===== src/rtl/uart_tx_fifo.sv =====
// Transmit holding FIFO for the 16550-style UART: THR writes in, serializer pops on the falling edge of its level request.
// Optional FIFO trigger-level output is compiled in with `define UART_TX_FIFO_TRIG_EN.
module uart_tx_fifo #(
    parameter int DEPTH = 16,
    parameter int WIDTH = 8
) (
    input  logic                     clk,
    input  logic                     rst,
    input  logic                     clr,
    input  logic                     push,
    input  logic [WIDTH-1:0]         din,
    input  logic                     pop,
    output logic [WIDTH-1:0]         dout,
    output logic                     empty,
    output logic                     full,
    output logic [$clog2(DEPTH):0]   count,
    output logic                     overrun
`ifdef UART_TX_FIFO_TRIG_EN
    ,
    input  logic [1:0]               trig_sel,
    output logic                     trig
`endif
);

    localparam int PW = $clog2(DEPTH);
    localparam int CW = PW + 1;

    logic [WIDTH-1:0] mem [DEPTH];
    logic [PW-1:0]    rd_ptr;
    logic [PW-1:0]    wr_ptr;
    logic             pop_q;
    logic             pop_fe;
    logic             do_consume;
    logic             do_push;
    logic             drop;
    logic [CW-1:0]    count_next;

    assign empty = (count == '0);
    assign full  = (count == CW'(DEPTH));
    assign dout  = empty ? '0 : mem[rd_ptr];

    // The head word is held for the whole pop pulse; only its falling edge consumes.
    assign pop_fe     = pop_q & ~pop;
    assign do_consume = pop_fe & ~empty;
    assign do_push    = push & (~full | do_consume);
    assign drop       = push & full & ~do_consume;

    always_comb begin
        count_next = count;
        if (clr)
            count_next = '0;
        else if (do_push && !do_consume)
            count_next = count + CW'(1);
        else if (!do_push && do_consume)
            count_next = count - CW'(1);
    end

    always_ff @(posedge clk or negedge rst) begin
        if (!rst)
            pop_q <= 1'b0;
        else
            pop_q <= pop;
    end

    always_ff @(posedge clk or negedge rst) begin
        if (!rst) begin
            rd_ptr  <= '0;
            wr_ptr  <= '0;
            count   <= '0;
            overrun <= 1'b0;
        end else if (clr) begin
            rd_ptr  <= '0;
            wr_ptr  <= '0;
            count   <= '0;
            overrun <= 1'b0;
        end else begin
            count <= count_next;
            if (do_consume)
                rd_ptr <= rd_ptr + PW'(1);
            if (do_push)
                wr_ptr <= wr_ptr + PW'(1);
            if (drop)
                overrun <= 1'b1;
        end
    end

    // Storage has no reset; pointers and count define what is valid.
    always_ff @(posedge clk) begin
        if (do_push && !clr)
            mem[wr_ptr] <= din;
    end

`ifdef UART_TX_FIFO_TRIG_EN
    logic [31:0] level;

    always_comb begin
        level = 32'd1;
        case (trig_sel)
            2'b00: level = 32'd1;
            2'b01: level = 32'd4;
            2'b10: level = 32'd8;
            2'b11: level = 32'd14;
            default: level = 32'd1;
        endcase
    end

    // Registered alongside count so trig tracks the new occupancy without a lag.
    always_ff @(posedge clk or negedge rst) begin
        if (!rst)
            trig <= 1'b0;
        else
            trig <= (32'(count_next) >= level);
    end
`endif

endmodule


===== config.mk =====
export PLATFORM = asap7
export DESIGN_NAME = uart_tx_fifo
export DESIGN_NICKNAME = d
export VERILOG_FILES = /design/src/rtl/uart_tx_fifo.sv
export SDC_FILE = /design/constraint.sdc
export NUM_CORES = 1
export LEC_CHECK = 0
export ABC_CLOCK_PERIOD_IN_PS = 865
export BUFFER_PORTS_ARGS = -buffer_cell BUFx4_ASAP7_75t_R
export CAP_MARGIN = 10
export CORE_MARGIN = 1.2
export CORE_UTILIZATION = 45
export CORNER = WC
export DETAILED_ROUTE_END_ITERATION = 12
export HOLD_SLACK_MARGIN = 5.0
export PLACE_DENSITY_LB_ADDON = 0.08
export SLEW_MARGIN = 10
export SYNTH_ARGS = -nofsm -noshare
export SYNTH_HDL_FRONTEND = slang
export SYNTH_SLANG_ARGS = --single-unit

===== constraint.sdc =====
# times in ps, capacitances in fF
create_clock -name clk -period 865 [get_ports clk]
set_clock_uncertainty 5 [all_clocks]
set_input_delay 129.75 -clock clk [delete_from_list [all_inputs] [get_ports clk]]
set_output_delay 129.75 -clock clk [all_outputs]
set_load 2 [all_outputs]

==> flow_summary.json, run 1 <==
{
  "num_antenna_cells": 0,
  "wire_per_inst_microns": 2.24,
  "period_needed_ps": 789,
  "outcome": "completed",
  "first_pass_iters": 4,
  "crit_fanout": 55,
  "multi_input_area_sq_um": 51.6,
  "die-area_sq_um": 314,
  "final_common_cell": "NAND2x1",
  "insertion_delay_ps": 124,
  "design_area_sq_um": 112,
  "finalNonFillerCells": 948,
  "drt-initial-drc-count": 129,
  "drcViolationCount": 0,
  "tightest_slew_ps": 265,
  "critical-path-top-delay-family": "flip-flops",
  "synth-async-reset-ratio_pct": 10.5,
  "start_util_pct": 45.8,
  "cts_sinks": 143,
  "cts_max_path_buffers": 2,
  "critPathKind": "flop to primary output",
  "drt_wl_total_microns": 2120,
  "max_slew_margin_pct": 17.3,
  "setup_viol": 0,
  "layout_common_cells": "NAND2x1, DFFHQNx1, OA21x2",
  "dpl_cell_area_sq_um": 106,
  "ant_nets": 0,
  "p_leak_nw": 1350,
  "die_height_microns": 17.7,
  "cts_root_buffer": "BUFx4",
  "ys_types": 41,
  "max_stage_delay_ps": 160,
  "synth_cells": 828,
  "fmax_ghz": 1.27,
  "grt_pass1_wl_microns": 3310,
  "h-tree-depth": 4,
  "final-hold-violation-count": 0,
  "grt-ovfl-total": 0,
  "hold_class": "input pin to flop",
  "grt.total_usage_pct": 8.25,
  "regArea_sq_um": 43.0,
  "synth_area_sq_um": 106,
  "syn_area_per_cell_sq_um": 0.128,
  "num-fill-cells": 1180,
  "endpoint_kind": "primary output",
  "max_cap_violations": 0,
  "hpwl_microns": 1350,
  "vias_per_cell": 7.25,
  "fin_crit_sh_pct": 91.2,
  "hold_ws_ps": 14.8,
  "die_x_microns": 17.7,
  "post_cts_resize_count": 0,
  "cp_cell_sequence": "BUFx6f -> NAND2x1 -> OA211x2 -> OR3x1 -> AND3x1 -> OA21x2 -> BUFx4",
  "cts.clk_slew.worst_paths_ps": 24,
  "crit_slowest_cell": "DFFASRHQNx1",
  "tns_ps": 0,
  "dp_cells": 916,
  "portBuffers": 28,
  "rows": 56,
  "area_growth_syn_to_layout_pct": 6.12,
  "ys_seq_area_share_pct": 40.6,
  "yosysWarnings": 1,
  "cp_num_buf_inv": 2,
  "synth_flop_cell": "DFFHQNx1",
  "irDropWorstVdd_mv": 1.47,
  "grt_max_degree": 62,
  "hold_buffers": 1,
  "crit_required_ps": 730,
  "cts_setup_buffers": 0,
  "startpoint_type": "flop",
  "core-area_sq_um": 231,
  "arrival_ps": 654,
  "rsz0062_at_grt": "no",
  "powerDensity_nw_per_um2": 4540,
  "pin_count": 29,
  "final_max_slew_viol_count": 0,
  "nNetsFinal": 839,
  "grt_pass1_vias": 6211,
  "power_mw": 0.510,
  "cts_tree": "done",
  "synth-seq-cells": 143,
  "cts_buffers": 17,
  "vias": 6873,
  "gp_congestion": 0.535,
  "drive_gt1_share_pct": 29.7
}
## metal layers
metal / part of all wire (%) / global-route usage (%) / vias to the layer above / wire length [microns]
M1: - / - / 2713 / -
M2: 44 / 19.5 / 3870 / 941
M3: 49 / 16.8 / 251 / 1030
M4: 5.3 / 2.05 / 39 / 113
M5: 1.5 / 1.66 / 0 / 32
M6: 0 / 0 / 0 / 0
M7: 0 / 0 / - / 0
## flip-flops by register name, summed over array words and instances (netlist names)
name / flops
mem: 128
pop_q: 1
overrun: 1
wr_ptr: 4
rd_ptr: 4
count: 5
## worst reg2reg max path: stages (launching register included)
cell and delay (ps):
DFFASRHQNx1 115, AND4x1 108, OR2x6 62, AND3x1 59, INVx3 25, FAx1 60, FAx1 55, INVx1 28
AO31x2 43, AND5x1 64, AO211x2 36
## final cells by class
type	instances	area share, %
sequential	143	38.3
clock inverter	7	0.779
clock buffer	24	4.78
inverter	85	3.41
timing repair buffer	37	3.26
tie	15	0.584
multi-input combinational	525	46.0
tap	112	2.91
## stage by stage
stage	util, %	worst slack, ps
after floorplan	-	237
after global placement	45.9	192
after detailed placement	45.9	178
after CTS	48.6	82.8
after global routing	48.6	57.0
final	48.6	76.3
## worst paths after layout
kind / from / to / slack (ps) / depth (start not counted)
setup / recovery: rd_ptr[0]$_DFFE_PN0P_ / dout[3] / 76 / 7
min in group asynchronous: rst / rd_ptr[2]$_DFFE_PN0P_ / 31 / 2
max in group asynchronous: rst / wr_ptr[0]$_DFFE_PN0P_ / 793 / 2
hold reg to reg: mem[9][1]$_DFFE_PP_ / mem[9][1]$_DFFE_PP_ / 72 / 1
hold / removal: pop / pop_q$_DFF_PN0_ / 15 / 1
setup reg to reg: count[3]$_DFFE_PN0P_ / count[3]$_DFFE_PN0P_ / 178 / 10
## kinds of logic after synthesis
group	synth area share, %
AND/OR/NAND/NOR	25.6
adder cells (fa/ha/maj)	0.386
AO/OA/AOI/OAI	22.3
buffers and inverters	10.5
other	0.0413
flip-flops	40.6
XOR/XNOR	0.468
## where the power goes
| group | leakage (nW) | total (mW) | switching (mW) | internal, mW |
|---|---|---|---|---|
| Sequential | 451 | 0.205 | 0.0183 | 0.186 |
| Combinational | 770 | 0.134 | 0.0585 | 0.0752 |
| Clock | 124 | 0.171 | 0.0638 | 0.107 |
| Total | 1350 | 0.510 | 0.141 | 0.368 |
## synth_stat cells, types with 9 or more instances
| cell type | count | share of area [%] |
|---|---|---|
| DFFHQNx1 | 128 | 35 |
| NOR2x1 | 45 | 3.7 |
| OAI21x1 | 15 | 1.7 |
| OA21x2 | 86 | 8.3 |
| OR4x1 | 9 | 0.87 |
| AO21x1 | 46 | 3.8 |
| BUFx3 | 20 | 1.7 |
| BUFx2 | 37 | 2.5 |
| AND4x1 | 10 | 0.96 |
| INVx1 | 80 | 3.3 |
| OR3x1 | 41 | 3.4 |
| DFFASRHQNx1 | 15 | 5.4 |
| BUFx6f | 10 | 1.4 |
| AND3x1 | 23 | 1.9 |
| NAND2x1 | 154 | 13 |
| OA211x2 | 64 | 7.1 |
No activity file was read; power rests on OpenSTA's default activity.
==> inputs of run 2 (changes only) <==
--- a/config.mk
+++ b/config.mk
@@ -9,3 +9,2 @@
 export BUFFER_PORTS_ARGS = -buffer_cell BUFx4_ASAP7_75t_R
-export CAP_MARGIN = 10
 export CORE_MARGIN = 1.2
==> constraint.sdc (replaced) <==
# times in ps, capacitances in fF
create_clock -name clk -period 865 [get_ports clk]
set_clock_uncertainty 5 [all_clocks]
set_input_delay 86.5 -clock clk [delete_from_list [all_inputs] [get_ports clk]]
set_output_delay 86.5 -clock clk [all_outputs]
set_load 2 [all_outputs]
==> run 2 against run 1 <==
Critical path depth up 1. Final cell count up 0.53%. Critical endpoint is now dout[5]. Utilization up 0.97 points. Via count up 0.15%. Die area unchanged. Sequential power about the same. Largest cell class unchanged. Total power up 1.8%. Count of clock-buffer cells in the layout down 2. Clock power up 4%.
==> flow_summary.json, run 2 (synthesis results as in run 1) <==
{
  "outcome": "completed",
  "die_height_microns": 17.7,
  "design_area_sq_um": 115,
  "m2_length_microns": 908,
  "cpMostUsedCell": "BUFx24",
  "startpoint": "rd_ptr[0]$_DFFE_PN0P_",
  "vias_per_cell": 7.22,
  "cts.clk_slew.worst_paths_ps": 25,
  "dp_slack_ps": 177,
  "cts_max_path_buffers": 2,
  "crit_required_ps": 774,
  "drive_gt1_share_pct": 30.1,
  "vias": 6883,
  "core-area_sq_um": 231,
  "critPathKind": "flop to primary output",
  "crit_slowest_cell": "DFFASRHQNx1",
  "grt_max_degree": 103,
  "area_growth_syn_to_layout_pct": 8.23,
  "start_util_pct": 45.8,
  "route.m4.wl_microns": 130,
  "max_stage_delay_ps": 126,
  "ant_nets": 0,
  "first_pass_iters": 3,
  "tightest_slew_ps": 255,
  "cts_buffers": 17,
  "fin_crit_sh_pct": 87.6,
  "drt_wl_total_microns": 2100,
  "rsz0062_at_grt": "no",
  "p_leak_nw": 1370,
  "cts_setup_buffers": 0,
  "min_from": "din[3]",
  "wire_per_inst_microns": 2.21,
  "grt-ovfl-total": 0,
  "fin_ws_ps": 107,
  "hold_class": "input pin to flop",
  "critical-path-top-delay-family": "buffers and inverters",
  "final-hold-violation-count": 0,
  "period_needed_ps": 758,
  "cp_cell_sequence": "BUFx6f -> BUFx24 -> BUFx24 -> OA211x2 -> OR3x1 -> AND3x1 -> OA21x2 -> BUFx4",
  "portBuffers": 28,
  "irDropWorstVdd_mv": 1.60,
  "crit_fanout": 52,
  "final_max_slew_viol_count": 0,
  "cts_tree": "done",
  "max_cap_violations": 0,
  "fmax_ghz": 1.32,
  "rows": 56,
  "cts_sinks": 143,
  "largest_register_ffs": 128,
  "max_slew_margin_pct": 20.4,
  "arrival_ps": 666,
  "layout_common_cells": "NAND2x1, DFFHQNx1, OA21x2",
  "cp_num_buf_inv": 4,
  "drcViolationCount": 0,
  "final_common_cell": "NAND2x1",
  "hpwl_microns": 1360,
  "die-area_sq_um": 314,
  "r2r_start": "count[3]$_DFFE_PN0P_",
  "grt_pass1_wl_microns": 3280,
  "grt_pass1_vias": 6285,
  "cts_root_buffer": "BUFx4",
  "nNetsFinal": 843,
  "largest_registers": "mem: 128 flops, count: 5 flops",
  "setup_viol": 0,
  "gp_congestion": 0.537,
  "powerDensity_nw_per_um2": 4530,
  "grt.total_usage_pct": 8.12,
  "die_x_microns": 17.7,
  "num_antenna_cells": 0,
  "endpoint_kind": "primary output",
  "drt-initial-drc-count": 118,
  "power_mw": 0.519,
  "tns_ps": 0,
  "startpoint_type": "flop",
  "h-tree-depth": 4,
  "m3WireLength_microns": 1040,
  "pin_count": 29,
  "insertion_delay_ps": 125,
  "dpl_cell_area_sq_um": 106,
  "largest_register": "mem"
}
## run 2: cell count changes in the layout (fill, tap and decap cells not counted), sizes merged
cell,previous run,this run
BUF,61,63
INV,91,89
CKINVDC,1,6
## run 2: path summary, 6_finish.rpt
check	end	slack [ps]	depth (start not counted)
worst max-delay path	dout[5]	107	8
worst min-delay path	mem[4][3]$_DFFE_PP_	17	2
worst max register to register	count[3]$_DFFE_PN0P_	177	10
worst min register to register	mem[9][5]$_DFFE_PP_	71	1
max in group asynchronous	wr_ptr[0]$_DFFE_PN0P_	794	3
min in group asynchronous	rd_ptr[2]$_DFFE_PN0P_	20	3
## run 2: per-stage QoR
step,hold WS (ps),util [%],std cells
after floorplan,53.3,-,842
after global placement,71.9,45.8,914
after detailed placement,72.2,45.8,914
after CTS,5.62,49.2,950
after global routing,13.2,49.6,953
final,17.3,49.6,953
## run 2: routing by layer
layer  part of all wire [%]  track usage [%]
M7                        0                0
M6                        0                0
M5                      1.3             1.55
M4                      6.2             1.79
M3                       49             16.7
M2                       43             19.3
## run 2: cell type report
| cell class | count | area (sq um) |
|---|---|---|
| Clock buffer | 22 | 5.09 |
| Fill cell | 1171 | 117 |
| Timing Repair Buffer | 41 | 4.61 |
| Tie cell | 15 | 0.656 |
| Tap cell | 112 | 3.27 |
| Multi-Input combinational cell | 525 | 51.6 |
| Sequential cell | 143 | 43.0 |
| Clock inverter | 10 | 2.43 |
| Inverter | 85 | 3.83 |
## run 2: where the power goes
group	switching, mW	total, mW	internal [mW]
logic	0.0596	0.138	0.0778
registers	0.0179	0.204	0.186
clock network	0.0709	0.177	0.106
total	0.148	0.519	0.369
## run 2: timing repair
action | CTS | global route
resized for setup | 0 | 0
endpoints found under the hold margin | 16 | 1
hold buffers | 4 | 1
endpoints found under the setup margin | 0 | 0
==> inputs of run 3 (changes only) <==
CORE_MARGIN = unset   (was 1.2)
MAX_ROUTING_LAYER = M5   (was unset)
==> run 3 against run 2 <==
Sequential share of layout area increased by 0.70 points. Count of clock-buffer cells in the layout up 4. Maximum frequency increased by 1.1%. Global-route usage up 2.7 points. Worst setup slack better by 7.9 ps. Sequential power is essentially flat. Routed wire length is 3.3% lower.
==> flow_summary.json, run 3 (synthesis results as in run 1) <==
{
  "outcome": "completed",
  "cts_root_buffer": "BUFx4",
  "core-area_sq_um": 231,
  "hold_depth": 3,
  "final-hold-violation-count": 0,
  "grt_pass1_wl_microns": 3210,
  "period_needed_ps": 750,
  "fin_crit_sh_pct": 86.7,
  "route.m4.wl_microns": 98,
  "vias": 6783,
  "largest_register_ffs": 128,
  "grt-ovfl-total": 0,
  "p_leak_nw": 1350,
  "insertion_delay_ps": 122,
  "final_util_pct": 48.7,
  "powerDensity_nw_per_um2": 4610,
  "tightest_slew_ps": 272,
  "drt_wl_total_microns": 2030,
  "critPathKind": "flop to primary output",
  "irDropWorstVdd_mv": 1.42,
  "grt_max_degree": 77,
  "hold_class": "input pin to flop",
  "endpoint_kind": "primary output",
  "grt_pass1_vias": 6193,
  "r2r_cells": 10,
  "largest_register": "mem",
  "arrival_ps": 659,
  "portBuffers": 28,
  "gp_congestion": 0.579,
  "drt-initial-drc-count": 195,
  "rows": 56,
  "fmax_ghz": 1.33,
  "rsz0062_at_grt": "no",
  "die_height_microns": 17.3,
  "grt.total_usage_pct": 10.9,
  "cts.clk_slew.worst_paths_ps": 24,
  "crit_fanout": 76,
  "tns_ps": 0,
  "cts_setup_buffers": 0,
  "hold_buffers": 4,
  "vias_per_cell": 7.14,
  "final_common_cell": "NAND2x1",
  "hold_ws_ps": 12.8,
  "area_growth_syn_to_layout_pct": 6.25,
  "num-fill-cells": 1190,
  "first_pass_iters": 4,
  "startpoint_type": "flop",
  "layout_common_cells": "NAND2x1, DFFHQNx1, OA21x2",
  "pin_count": 29,
  "die-area_sq_um": 300,
  "crit_required_ps": 774,
  "wire_per_inst_microns": 2.14,
  "h-tree-depth": 4,
  "start_util_pct": 45.8,
  "drive_gt1_share_pct": 29.8,
  "max_slew_margin_pct": 15.1,
  "drcViolationCount": 0,
  "cts_tree": "done",
  "cts_max_path_buffers": 2,
  "nNetsFinal": 840,
  "post_cts_resize_count": 0,
  "final_max_slew_viol_count": 0,
  "ant_nets": 0,
  "m3WireLength_microns": 993,
  "hpwl_microns": 1340,
  "max_cap_violations": 0,
  "m2_length_microns": 902,
  "num_antenna_cells": 0,
  "die_x_microns": 17.3,
  "cts_buffers": 17,
  "largest_registers": "mem: 128 flops, count: 5 flops",
  "setup_viol": 0,
  "cts_sinks": 143
}
==> run 3: cell types whose count changed in the layout (fill, tap and decap cells not counted) <==
cell,change
INVx5,+2
CKINVDCx5p33,-3
BUFx6f,-1
INVx3,+1
BUFx5,+1
BUFx24,-1
INVx6,-1
CKINVDCx6p67,-3
BUFx4f,+2
==> run 3: critical path, stage by stage, from the launching register on <==
cell,delay [ps]
DFFASRHQNx1,116
BUFx5,104
NAND2x1,28
OA211x2,67
OR3x1,50
AND3x1,32
OA21x2,37
BUFx4,41
==> run 3: worst paths after layout <==
kind                                       start                    end  slack (ps)
max in group asynchronous                    rst  wr_ptr[0]$_DFFE_PN0P_         792
max                        rd_ptr[0]$_DFFE_PN0P_                dout[6]         115
min                                          clr   count[1]$_DFFE_PN0P_          13
min reg2reg                  mem[9][2]$_DFFE_PP_    mem[9][2]$_DFFE_PP_          71
max reg2reg                 count[2]$_DFFE_PN0P_   count[3]$_DFFE_PN0P_         177
min in group asynchronous                    rst   count[1]$_DFFE_PN0P_          21
==> run 3: final cells by class <==
| class | instances | area [sq um] | area share [%] |
|---|---|---|---|
| clock buffer | 26 | 5.83 | 5.19 |
| clock inverter | 6 | 0.583 | 0.519 |
| inverter | 85 | 3.83 | 3.41 |
| multi-input combinational | 525 | 51.6 | 45.9 |
| sequential | 143 | 43.0 | 38.3 |
| tap | 112 | 3.27 | 2.90 |
| tie | 15 | 0.656 | 0.584 |
| timing repair buffer | 38 | 3.63 | 3.23 |
==> run 3: layer usage <==
layer,vias to the layer above,global-route usage [%],part of all wire [%]
M7,-,-,0
M6,0,-,0
M5,0,1.84,1.9
M4,34,1.83,4.8
M3,221,16.6,49
M2,3814,20.5,44
M1,2714,-,-
==> run 3: report_power, final <==
part	switching [mW]	internal [mW]
registers	0.0179	0.186
logic	0.0593	0.0750
clock network	0.0633	0.115
==> run 3: stage by stage <==
step | power [mW] | instances | setup slack (ps) | instance area (sq um)
6_report | 0.518 | 950 | 115 | 112
5_1_grt | 0.533 | 950 | 110 | 112
4_1_cts | 0.521 | 950 | 135 | 112
3_5_place_dp | 0.344 | 914 | 178 | 106
2_1_floorplan | 0.320 | 842 | 237 | 106
3_3_place_gp | 0.343 | 914 | 195 | 106
